--- config.mk ---
export PLATFORM = ihp-sg13g2
export DESIGN_NAME = fifo_ctrl
export DESIGN_NICKNAME = d
export VERILOG_FILES = /design/src/rtl/fifo_ctrl.sv
export SDC_FILE = /design/constraint.sdc
export NUM_CORES = 1
export LEC_CHECK = 0
export BUFFER_PORTS_ARGS = -buffer_cell sg13g2_buf_2
export CORE_UTILIZATION = 50
export CTS_CLUSTER_DIAMETER = 200
export DETAILED_ROUTE_END_ITERATION = 16
export PLACE_DENSITY = 0.85
export SYNTH_ARGS = -nofsm -noshare
export SYNTH_HDL_FRONTEND = slang
export SYNTH_SLANG_ARGS = --single-unit
export TNS_END_PERCENT = 30
--- constraint.sdc ---
create_clock -name clk -period 1.8 [get_ports clk]
set_input_delay 0.18 -clock clk [delete_from_list [all_inputs] [get_ports clk]]
set_output_delay 0.18 -clock clk [all_outputs]
set_load 0.05 [all_outputs]
--- src/rtl/fifo_ctrl.sv ---
// fifo_ctrl: circular-buffer controller for an external dual-port memory.
// Port A is the write-only side, port B the read-only side. The controller
// owns the pointers, the occupancy count, the flags and the sticky error bits.
//
// Request semantics: push and pop are requests sampled at each rising edge.
// A push is taken only when the FIFO is not full and a pop is taken only when
// it is not empty. A request that is not taken has no effect on the pointers,
// the count or the memory. A refused push sets overflow and a refused pop sets
// underflow. A taken pop returns its word one cycle later, qualified by
// valid_out. There is no back-pressure on the output side.
module fifo_ctrl #(
    parameter int DATA_W = 8,
    parameter int ADDR_W = 6,
    parameter int AF_THR = 56,
    parameter int AE_THR = 8
) (
    input  logic              clk,
    input  logic              reset_L,
    input  logic              push,
    input  logic              pop,
    input  logic [DATA_W-1:0] data_in,
    input  logic [DATA_W-1:0] q_b,
    output logic              we_a,
    output logic [ADDR_W-1:0] addr_a,
    output logic [DATA_W-1:0] data_a,
    output logic              we_b,
    output logic [ADDR_W-1:0] addr_b,
    output logic [DATA_W-1:0] data_out,
    output logic              valid_out,
    output logic              full,
    output logic              empty,
    output logic              almost_full,
    output logic              almost_empty,
    output logic [ADDR_W:0]   count,
    output logic              overflow,
    output logic              underflow
);

    localparam int              DEPTH_I = 1 << ADDR_W;
    localparam logic [ADDR_W:0] DEPTH   = DEPTH_I[ADDR_W:0];
    localparam logic [ADDR_W:0] AF_LVL  = AF_THR[ADDR_W:0];
    localparam logic [ADDR_W:0] AE_LVL  = AE_THR[ADDR_W:0];
    localparam logic [ADDR_W:0] ONE     = {{ADDR_W{1'b0}}, 1'b1};
    localparam logic [ADDR_W-1:0] PTR_ONE = {{(ADDR_W-1){1'b0}}, 1'b1};

    logic [ADDR_W-1:0] wr_ptr;
    logic [ADDR_W-1:0] rd_ptr;
    logic [ADDR_W:0]   cnt_q;
    logic              valid_q;
    logic              ovf_q;
    logic              unf_q;
    logic              push_ok;
    logic              pop_ok;
    logic              push_rej;
    logic              pop_rej;

    // Acceptance decisions. Both are masked by reset so that requests made
    // while reset is asserted never reach the memory. Because a pop is only
    // taken when empty is low, an empty FIFO never bypasses a word that is
    // pushed in the same cycle.
    always_comb begin
        push_ok  = 1'b0;
        pop_ok   = 1'b0;
        push_rej = 1'b0;
        pop_rej  = 1'b0;
        if (reset_L) begin
            push_ok  = push & ~full;
            pop_ok   = pop & ~empty;
            push_rej = push & full;
            pop_rej  = pop & empty;
        end
    end

    // Occupancy flags, decoded directly from the registered count.
    always_comb begin
        full         = (cnt_q == DEPTH);
        empty        = (cnt_q == '0);
        almost_full  = (cnt_q >= AF_LVL);
        almost_empty = (cnt_q <= AE_LVL);
    end

    // Memory port drive. Port B never writes. Its address is the read
    // pointer, which the memory samples on the edge that accepts the pop.
    always_comb begin
        we_a      = push_ok;
        addr_a    = wr_ptr;
        data_a    = data_in;
        we_b      = 1'b0;
        addr_b    = rd_ptr;
        data_out  = q_b;
        valid_out = valid_q;
        count     = cnt_q;
        overflow  = ovf_q;
        underflow = unf_q;
    end

    // Pointer and count update. The pointers wrap naturally at 2^ADDR_W. A
    // write can never land on an unread word, because a push is refused when
    // full.
    always_ff @(posedge clk) begin
        if (!reset_L) begin
            wr_ptr <= '0;
            rd_ptr <= '0;
            cnt_q  <= '0;
        end else begin
            if (push_ok) begin
                wr_ptr <= wr_ptr + PTR_ONE;
            end
            if (pop_ok) begin
                rd_ptr <= rd_ptr + PTR_ONE;
            end
            if (push_ok && !pop_ok) begin
                cnt_q <= cnt_q + ONE;
            end else if (pop_ok && !push_ok) begin
                cnt_q <= cnt_q - ONE;
            end
        end
    end

    // Output qualifier and sticky error flags.
    always_ff @(posedge clk) begin
        if (!reset_L) begin
            valid_q <= 1'b0;
            ovf_q   <= 1'b0;
            unf_q   <= 1'b0;
        end else begin
            valid_q <= pop_ok;
            if (push_rej) begin
                ovf_q <= 1'b1;
            end
            if (pop_rej) begin
                unf_q <= 1'b1;
            end
        end
    end

endmodule

======== Yosys cells after proc, flatten, opt, wreduce, memory -nomap -nowiden ========
Index checks and enable logic that the tools add are counted.
word-level totals
  flip-flop bits (word level) ............. 22
cells by class
  $add $sub $neg .......................... 4
  $lt $le $gt $ge ......................... 2
  eq/ne operators ......................... 1
  multiplexer cells ....................... 6
  bitwise operators ....................... 6
  reduce and logical (&&, ||, !) cells .... 6
operators with widths
  kind                                                                number
  two-way mux 7 bit                                                   2
  adder 6 x 1 -> 6 bit (second input constant)                        2
  adder 7 x 1 -> 7 bit (second input constant)                        1
  equality test 7 bit (second input constant)                         1
  greater-or-equal comparator 7 x 6 -> 1 bit (second input constant)  1
  <= comparator 7 x 4 -> 1 bit (second input constant)                1
  logical NOT 7 bit                                                   1
  subtractor 7 x 1 -> 7 bit (second input constant)                   1
  AND 1 bit                                                           4
  two-way mux 1 bit                                                   4
  logical AND 1 bit                                                   2
  logical NOT 1 bit                                                   2
  inverter 1 bit                                                      2
  nonzero test 2 bit                                                  1

======== Depth between registers and ports, before layout ========
Gate-level depths: netlist of run 1.
  depth in word-level cells ............... 8
  depth in mapped cells ................... 8
  depth with buffers taken out ............ 7

======== Worst setup path before layout of run 1 ========
OpenSTA, ideal clock, no wires.
  path type ............................... register -> register
  start ................................... register cnt_q[1] (netlist: count[1])
  end ..................................... register cnt_q[1] (netlist: count[1])
  data arrival time ....................... 1.486 ns
  path slack .............................. 0.197 ns
  cell stages (with the launch flop) ...... 9
  buffers on the path ..................... 1
  path through ............................ dfrbpq_1 buf_16 nor4_2 nand3_1 inv_2 o21ai_1 o21ai_1 xor2_1 and2_1
on the way
  longest elaborated chain between the ends .. 7
  elaborated cells on any way between the ends .. 17
ends and longest elaborated chain
  element                              RTL line  text
  start: declaration                   48        logic [ADDR_W:0] cnt_q;
  start signal: assignment             113       cnt_q <= cnt_q + ONE;
  start signal: assignment             115       cnt_q <= cnt_q - ONE;
  equality test 7 bit *                76        full = (cnt_q == DEPTH);
  via full                             30        output logic full,
  inverter 1 bit *                     67        push_ok = push & ~full;
  AND 1 bit *                          67
  two-way mux 1 bit *                  66        if (reset_L) begin
  logical NOT 1 bit                    114       end else if (pop_ok && !push_ok) begin
  logical AND 1 bit                    114
  nonzero test 2 bit (no source line)  n/a
Mark *: on every way through the listed nets, which the timed path passes. The rest lies on a longest branch. The select of a mux whose other input is x is not followed.
A chain may end at the register's enable or synchronous reset.

======== Final worst setup path of run 1 ========
  start ................................... register cnt_q[2] (netlist: count[2])
  end ..................................... output port we_a
on the way
  longest elaborated chain between the ends .. 4
ends and longest elaborated chain
  element              RTL line  text
  equality test 7 bit  76
  inverter 1 bit       67
  AND 1 bit            67
  two-way mux 1 bit    66
  end: declaration     23        output logic we_a,
Every way passes these cells.

==> metrics, run 1 <==
Critical path origin=count[2]; initial antenna violation count=0; Synth warnings=1; TritonCTS clock tree=done; mean area per synthesized cell=15.0 um2; clock buffer depth=2; post-cts sizing count=0; drt wl/cell=20.4 um; Cell Int Power=1.09 mW; CTS buffer count=5; placed inst area=2800 um2; cells after synthesis=172; crit path max fanout=8; Fin Setup TNS=0 ns; Worst-Margin Slew=0.266 ns; post-route ant nets=0; wire length on Metal4=94 um; GRT Overall Usage=5.57%; synthesis-to-layout area growth=11.6%; gpl congestion=0.474; Metal3 routed WL=1.84 mm; Metal2 WL=2.43 mm; total number of vias=1,172; Hold Path Stages=2; H-tree levels=2; net switching power=606 uW; fin nets=234; most frequent standard cell in the layout excluding fill and tap cells=buf_2; R2R setup slack=0.38 ns; Synth top area share=41.7%; max-fanout violation count=0; register bit total from synthesis=22; Post-DP HPWL=3.48 mm; Peak Freq=652 MHz; # hold bufs at CTS=0; cells on worst reg2reg path=7; CTS Root Cell=buf_4; most common flop cell mapped by yosys=dfrbpq_1; status=finished, final reports clean; fin util=59.2%; number of diodes=0; Final Hold Vio Count=0; hold path start=reset_L; Syn Std Cell Area=2580 um2; Comb pwr share=39.5%; critical path startpoint category=flip-flop; fin crit share=85.2%; LEAKAGE=135 nW; commonest non-fill, non-tap cells in the layout=buf_2 (30), dfrbpq_1 (22), tiehi (22); input/output buffers=30; Reg power frac=47.9%; final-report setup violation count=0; Synth area leaders=dfrbpq_1 (42%), and2_1 (6.0%), buf_1 (5.1%); Sw Share=35.7%; drt initial violations=57; DIE WIDTH=107 um; Arr. time, crit path=1.35 ns; sequential fraction of the synthesis area=41.7%; portion of total power attributed to the clock network=12.6%; first-pass detailed-route iteration total=4; Tapcells=0; RSZ-0062 raised after global routing=false; Residual DRC=0; vias in the first global route=1,181; Fin Hold WS=0.190 ns; Max-Slew Margin vs Limit=89.4%; final WL=4.36 mm; Reg-to-Reg End=count[3]; Hold Path End=count[0]; initial core utilization=53.1%; Die Y=107 um; Fillers=280; CTS Sinks=22; Core ar.=4870 um2; share of layout cells above drive strength 1=18.2%; max-cap viol count=0; Row Count=18; fin crit period=1.53 ns; Yosys top cell by area=dfrbpq_1; via-per-instance ratio=5.48; Layout Cells excl Fill=214; Unique masters post-synth=33; I/O Pins=64; clock transition at the registers of the reported paths=0.05 ns; Critical Path RT=1.62 ns; DIE AREA=11,400 um2; Clock Skews=0.00745 ns; count of pins over their slew limit=0; grt total ovfl=0; first-pass GRT wire length=6.88 mm; VDD IR max=4.25 mV; largest net degree at the start of global routing=9; worst min path class=in -> reg; postcts setup bufs=0; Worst Setup Path Type=reg -> out; # placed instances=207; Clock Latency Late Sink=0.19 ns; final instance area=2880 um2; PD cells=589 nW/um2; CP Capture Type=output pin; FF-to-FF Start=count[1]
## synth_stat cells (all sizes together), types with 2 or more instances
cell	instances
a21o	2
a21oi	8
a22oi	4
and2	17
and3	2
buf	23
dfrbpq	22
inv	4
nand2	17
nand2b	2
nand3	9
nand4	5
nor2	8
nor2b	7
nor3	5
nor4	3
o21ai	10
or4	2
xnor2	6
xor2	8
## state kept, by name, summed over array words and instances, names as in the netlist
signal and count:
count 7, valid_out 1, overflow 1, addr_b 6, underflow 1, addr_a 6
## per-stage QoR
stage | worst slack (ns) | total power [mW]
6_report | 0.267 | 1.70
4_1_cts | 0.262 | 1.71
5_1_grt | 0.125 | 1.79
3_5_place_dp | 0.394 | 1.49
3_3_place_gp | 0.393 | 1.49
2_1_floorplan | 0.197 | 1.40
## power by group through the flow
stage               registers, mW  clock network [mW]  logic (mW)
floorplan                   0.933                   0       0.472
global placement            0.820                   0       0.666
detailed placement          0.823                   0       0.671
CTS                         0.814               0.221       0.674
global route                0.822               0.239       0.734
finish                      0.813               0.214       0.669
## routing by layer
metal / GRT usage (%) / up-vias / part of all wire (%)
Metal5: 0 / - / 0
Metal4: 0.300 / 0 / 2.2
Metal3: 8.44 / 22 / 42
Metal2: 14.3 / 508 / 56
Metal1: - / 642 / -
## worst max path at each step
stage          cells after the start  slack, ns  endpoint
2_1_floorplan                      8       0.20  count[1]
3_3_place_gp                       7       0.39  count[3]
3_5_place_dp                       7       0.39  count[3]
4_1_cts                            5       0.26      we_a
5_1_grt                            5       0.12      we_a
6_report                           5       0.27      we_a
## kinds of logic after synthesis
family,count (synthesis),share of synthesized area [%]
XOR/XNOR,14,7.87
AO/OA/AOI/OAI,25,9.55
buffers and inverters,28,11.2
flip-flops,22,41.7
AND/OR/NAND/NOR,81,29.0
other,2,0.562
## critical path, stage by stage (launching register included)
cell and delay [ns]:
dfrbpq_1 0.24, nor4_2 0.27, nand3_1 0.31, nand2_1 0.11
inv_1 0.09, buf_2 0.15
## final cells by class
type,instances,area [um2],share of cell area [%]
clock buffer,5,72.6,2.52
multi-input combinational,120,1200,41.6
sequential,22,1080,37.4
clock inverter,2,10.9,0.378
timing repair buffer,38,330,11.5
inverter,4,23.6,0.819
tie,23,167,5.79
No activity file was read; power rests on OpenSTA's default activity.
==> run 2, diff against run 1 <==
==> constraint.sdc (replaced) <==
create_clock -name clk -period 1.8 [get_ports clk]
set_input_delay 0.36 -clock clk [delete_from_list [all_inputs] [get_ports clk]]
set_output_delay 0.36 -clock clk [all_outputs]
set_load 0.05 [all_outputs]
==> run 2 against run 1 <==
Against the previous run:
- flip-flop and latch count stayed put
- final cell count grew 1.4%
- global-route usage is 0.50 points higher
- power up 0.27%
- utilization grew 0.45 points
- clock skew shrank 0.0062 ns
- die area did not move
- clock power hardly changed
- non-clock buffer count rose by 3
- first-iteration DRC count is 67% higher
- sequential power is essentially flat
- via count is 4.4% higher
- critical endpoint unchanged
- largest cell class unchanged
==> metrics, run 2 (same netlist as run 1, synthesis figures left out) <==
first-pass detailed-route iteration total=4 (unchanged); Layout Cells excl Fill=217 (+1.4%); Clock Latency Late Sink=0.19 ns (about the same); initial core utilization=53.1% (unchanged); input/output buffers=30 (unchanged); drt initial violations=95 (+67%); share of layout cells above drive strength 1=18.0% (-0.25 points); Core ar.=4870 um2 (unchanged); GRT Overall Usage=6.07% (+0.50 points); setup slack after layout=0.123 ns (-0.144 ns); final instance area=2900 um2 (+0.76%); fin crit period=1.68 ns (+0.144 ns); Metal3 routed WL=1.90 mm (+3.8%); worst path cell trace=nor4_2 > nand3_1 > nand2_1 > inv_1 > buf_2; Critical Path RT=1.44 ns (-0.18 ns); Residual DRC=0 (unchanged); crit path max fanout=8 (unchanged); largest net degree at the start of global routing=9 (unchanged); initial antenna violation count=0 (unchanged); # hold bufs at CTS=0 (unchanged); Crit path buffers/inverters=2 (unchanged); post-route ant nets=0 (unchanged); clock buffer depth=2 (unchanged); number of diodes=0 (unchanged); CP top delay family=simple AND/OR/NAND/NOR gates; max-cap viol count=0 (unchanged); gpl congestion=0.478 (+0.97%); drt wl/cell=21.5 um (+5.3%); clock transition at the registers of the reported paths=0.04 ns (about the same); CP Capture Type=output pin; Peak Freq=596 MHz (-8.6%); Fin Hold WS=0.293 ns (+0.103 ns); postcts setup bufs=0 (unchanged); fin util=59.7% (+0.45 points); fin nets=237 (+1.3%); grt total ovfl=0 (unchanged); Hold Path Stages=2 (unchanged); via-per-instance ratio=5.64 (+3.0%); count of pins over their slew limit=0 (unchanged); CTS Sinks=22 (unchanged); PD cells=586 nW/um2 (-0.48%); post-cts sizing count=0 (unchanged); Final Hold Vio Count=0 (unchanged); LEAKAGE=135 nW (+0.53%); Pwr Total=1.70 mW (+0.27%); worst min path class=reg -> reg; CP max-delay cell=nor4_2; RSZ-0062 raised after global routing=false; Worst-Margin Slew=0.297 ns (+0.0307 ns); Die Y=107 um (unchanged); final WL=4.66 mm (+6.8%); synthesis-to-layout area growth=12.4%; wire length on Metal4=273 um (+190%); Post-DP HPWL=3.67 mm (+5.6%); status=finished, final reports clean; Fillers=273 (-2.5%); DIE AREA=11,400 um2 (unchanged); Worst Setup Path Type=reg -> out; VDD IR max=7.23 mV (+70%); Fin Setup TNS=0 ns (unchanged); critical path startpoint category=flip-flop; H-tree levels=2 (unchanged); CTS buffer count=5 (unchanged); max-fanout violation count=0 (unchanged); placed inst area=2820 um2 (+0.78%); total number of vias=1,224 (+4.4%); cells on worst reg2reg path=7 (unchanged); I/O Pins=64 (unchanged); first-pass GRT wire length=7.40 mm (+7.5%); Metal2 WL=2.48 mm (+1.8%); fin crit share=93.2% (+8.0 points); Critical Path Stages=5 (unchanged); DIE WIDTH=107 um (unchanged); TritonCTS clock tree=done; Max-Slew Margin vs Limit=88.2% (-1.2 points); # placed instances=210 (+1.4%); Tapcells=0 (unchanged); number of flip-flops in the largest register=7 (unchanged); Row Count=18 (unchanged); Crit path largest cell delay=0.29 ns (-0.02 ns); Clock Skews=0.00125 ns (-0.00620 ns); final-report setup violation count=0 (unchanged); CTS Root Cell=buf_4; Arr. time, crit path=1.32 ns (-0.03 ns); most frequent standard cell in the layout excluding fill and tap cells=buf_2; vias in the first global route=1,266 (+7.2%); Placement Setup Slack=0.310 ns (-0.0847 ns); commonest non-fill, non-tap cells in the layout=buf_2 (30), dfrbpq_1 (22), tiehi (22)
run 2: cell count changes in the layout (fill, tap and decap cells not counted), sizes merged:
| cell | before | now |
|---|---|---|
| buf | 43 | 46 |
run 2: area by class of cell:
class	instances	area, um2	share of cell area (%)
clock buffers	5	72.6	2.50
clock inverters	2	10.9	0.375
inverters	4	23.6	0.813
multi-input cells	120	1200	41.3
flip-flops and latches	22	1080	37.1
tie cells	23	167	5.75
repair buffers	41	352	12.1
run 2: power breakdown:
part           total [mW]  internal [mW]  switching [mW]
clock               0.217          0.106           0.111
sequential          0.813          0.760          0.0529
combinational       0.671          0.225           0.446
run 2: routing by layer:
metal   vias up  GRT usage, %  share of wire [%]
Metal5        -             0                  0
Metal1      645             -                  -
Metal4        0         0.128                5.9
Metal3       45          8.70                 41
Metal2      534          16.4                 53
run 2: path summary, 6_finish.rpt:
kind                    end  slack [ns]       from
setup reg to reg   count[4]        0.28   count[2]
hold reg to reg   underflow        0.29  underflow
setup / recovery       we_a        0.12   count[2]
hold / removal    underflow        0.29  underflow
run 2: tightest hold or removal path, stage by stage (launching register included):
cell and delay, ns:
dfrbpq_1 0.18, a21oi_1 0.05, nor2b_1 0.03
==> run 3, diff against run 2 <==
--- a/config.mk
+++ b/config.mk
@@ -8,7 +8,9 @@
 export BUFFER_PORTS_ARGS = -buffer_cell sg13g2_buf_2
 export CORE_UTILIZATION = 50
 export CTS_CLUSTER_DIAMETER = 200
+export CTS_CLUSTER_SIZE = 7
 export DETAILED_ROUTE_END_ITERATION = 16
+export GPL_TIMING_DRIVEN = 0
 export PLACE_DENSITY = 0.85
 export SYNTH_ARGS = -nofsm -noshare
 export SYNTH_HDL_FRONTEND = slang
==> run 3 against run 2 <==
Against the previous run:
- power grew 6.7%
- global-route usage up 0.75 points
- wire length increased by 19%
- first-iteration DRC count increased by 72%
- final cell count grew 18%
- sequential power barely moved
- critical endpoint unchanged
- hold slack worse by 0.013 ns
- critical path depth up 2
- sequential share of layout area down 4.7 points
- die area stayed put
- clock skew is 0.0036 ns higher
- largest cell class unchanged
- clock power hardly changed
==> metrics, run 3 (same netlist as run 1, synthesis figures left out) <==
Metal3 Use GR=10.2% (+1.5 points); post-route ant nets=0 (unchanged); Post-DP HPWL=4.51 mm (+23%); LEAKAGE=114 nW (-16%); max-cap viol count=0 (unchanged); final-report setup violation count=0 (unchanged); CTS Sinks=22 (unchanged); Peak Freq=581 MHz (-2.6%); fin nets=277 (+17%); Crit path largest cell delay=0.24 ns (-0.05 ns); Fin Hold WS=0.281 ns (-0.0127 ns); Final Hold Vio Count=0 (unchanged); Critical Path RT=1.44 ns (about the same); Worst Setup Path Type=reg -> out; count of pins over their slew limit=0 (unchanged); max-fanout violation count=0 (unchanged); number of flip-flops in the largest register=7 (unchanged); GRT Metal4 Usage=0% (-0.13 points); H-tree levels=2 (unchanged); clock transition at the registers of the reported paths=0.05 ns (about the same); critical path startpoint category=flip-flop; fin crit period=1.72 ns (+0.0455 ns); first-pass detailed-route iteration total=4 (unchanged); CP most frequent cell=buf_2; VDD IR max=7.48 mV (+3.4%); CTS Root Cell=buf_4; via-per-instance ratio=5.22 (-7.5%); number of diodes=0 (unchanged); Residual DRC=0 (unchanged); total number of vias=1,341 (+9.6%); drt wl/cell=21.5 um (+0.37%); initial core utilization=53.1% (unchanged); DIE WIDTH=107 um (unchanged); Max-Slew Margin vs Limit=89.6% (+1.4 points); final instance area=3320 um2 (+14%); drt initial violations=163 (+72%); largest net degree at the start of global routing=9 (unchanged); DIE AREA=11,400 um2 (unchanged); PD cells=546 nW/um2 (-6.8%); Pwr Total=1.82 mW (+6.7%); gpl congestion=0.547 (+14%); Metal2 Use GR=18.0% (+1.6 points); most frequent standard cell in the layout excluding fill and tap cells=buf_2; input/output buffers=45 (+50%); GRT busiest layer=Metal2; final WL=5.54 mm (+19%); Tapcells=0 (unchanged); Worst-Margin Slew=0.261 ns (-0.0356 ns); worst path cell trace=buf_16 > buf_2 > nor4_2 > nand3_1 > nand2_1 > inv_1 > buf_2; synthesis-to-layout area growth=28.7%; placed inst area=3200 um2 (+14%); initial antenna violation count=0 (unchanged); Clock Skews=0.00488 ns (+0.00364 ns); vias in the first global route=1,358 (+7.3%); share of layout cells above drive strength 1=23.7% (+5.8 points); grt total ovfl=0 (unchanged); Clock Latency Late Sink=0.19 ns (about the same); Core ar.=4870 um2 (unchanged); TritonCTS clock tree=done; Arr. time, crit path=1.36 ns (+0.04 ns); status=finished, final reports clean; commonest non-fill, non-tap cells in the layout=buf_2 (46), buf_1 (28), dfrbpq_1 (22), tiehi (22); worst min path class=reg -> reg; Row Count=18 (unchanged); CP Capture Type=output pin; fin crit share=95.7% (+2.5 points); CP max-delay cell=nor4_2; first-pass GRT wire length=8.55 mm (+15%); I/O Pins=64 (unchanged); crit path max fanout=8 (unchanged); GRT Overall Usage=6.83% (+0.75 points); clock buffer depth=2 (unchanged); CTS buffer count=5 (unchanged); # hold bufs at CTS=0 (unchanged); Die Y=107 um (unchanged)
run 3: cell count changes in the layout (fill, tap and decap cells not counted), sizes merged:
cell	change
dlygate4sd2	+1
buf	+39
run 3: path summary, 6_finish.rpt:
| check | startpoint | to | slack [ns] | depth (start not counted) |
|---|---|---|---|---|
| max | count[1] | we_a | 0.08 | 7 |
| min | count[3] | count[3] | 0.28 | 1 |
| max reg2reg | count[1] | count[1] | 0.26 | 10 |
| min reg2reg | count[3] | count[3] | 0.28 | 1 |
run 3: power by group:
part	total (mW)	switching [mW]	internal [mW]
Sequential	0.810	0.0502	0.760
Combinational	0.787	0.492	0.295
Clock	0.218	0.113	0.106
Total	1.82	0.655	1.16
run 3: timing repair:
action | CTS | global route
resized for setup | 0 | 2
pin swaps | 1 | 2
setup buffers | 2 | 2
endpoints found under the setup margin | 2 | 2
run 3: stage by stage:
stage / util, % / setup slack [ns] / setup TNS, ns / instances
4_1_cts: 67.8 / 0.0184 / 0 / 255
6_report: 68.3 / 0.0774 / 0 / 257
5_1_grt: 68.3 / -0.00284 / -0.00284 / 257
2_1_floorplan: - / 0.197 / 0 / 193
3_3_place_gp: 64.6 / 0.217 / 0 / 238
3_5_place_dp: 65.8 / 0.0744 / 0 / 246
run 3: layout make-up:
type	count	area, um2
tie cells	23	167
plain buffers	24	267
clock buffers	5	72.6
flip-flops and latches	22	1080
multi-input cells	120	1200
clock inverters	2	10.9
repair buffers	57	504
fillers	255	1540
inverters	4	23.6
run 3: routing by layer:
metal | wire length [um] | part of all wire (%)
Metal5 | 0 | 0
Metal4 | 192 | 3.5
Metal3 | 2400 | 43
Metal2 | 2940 | 53
run 3: critical path, delay by kind of cell (launching register included):
kind	cells	cell delay (ns)
simple gates	3	0.54
flops	1	0.22
buf+inv	4	0.42
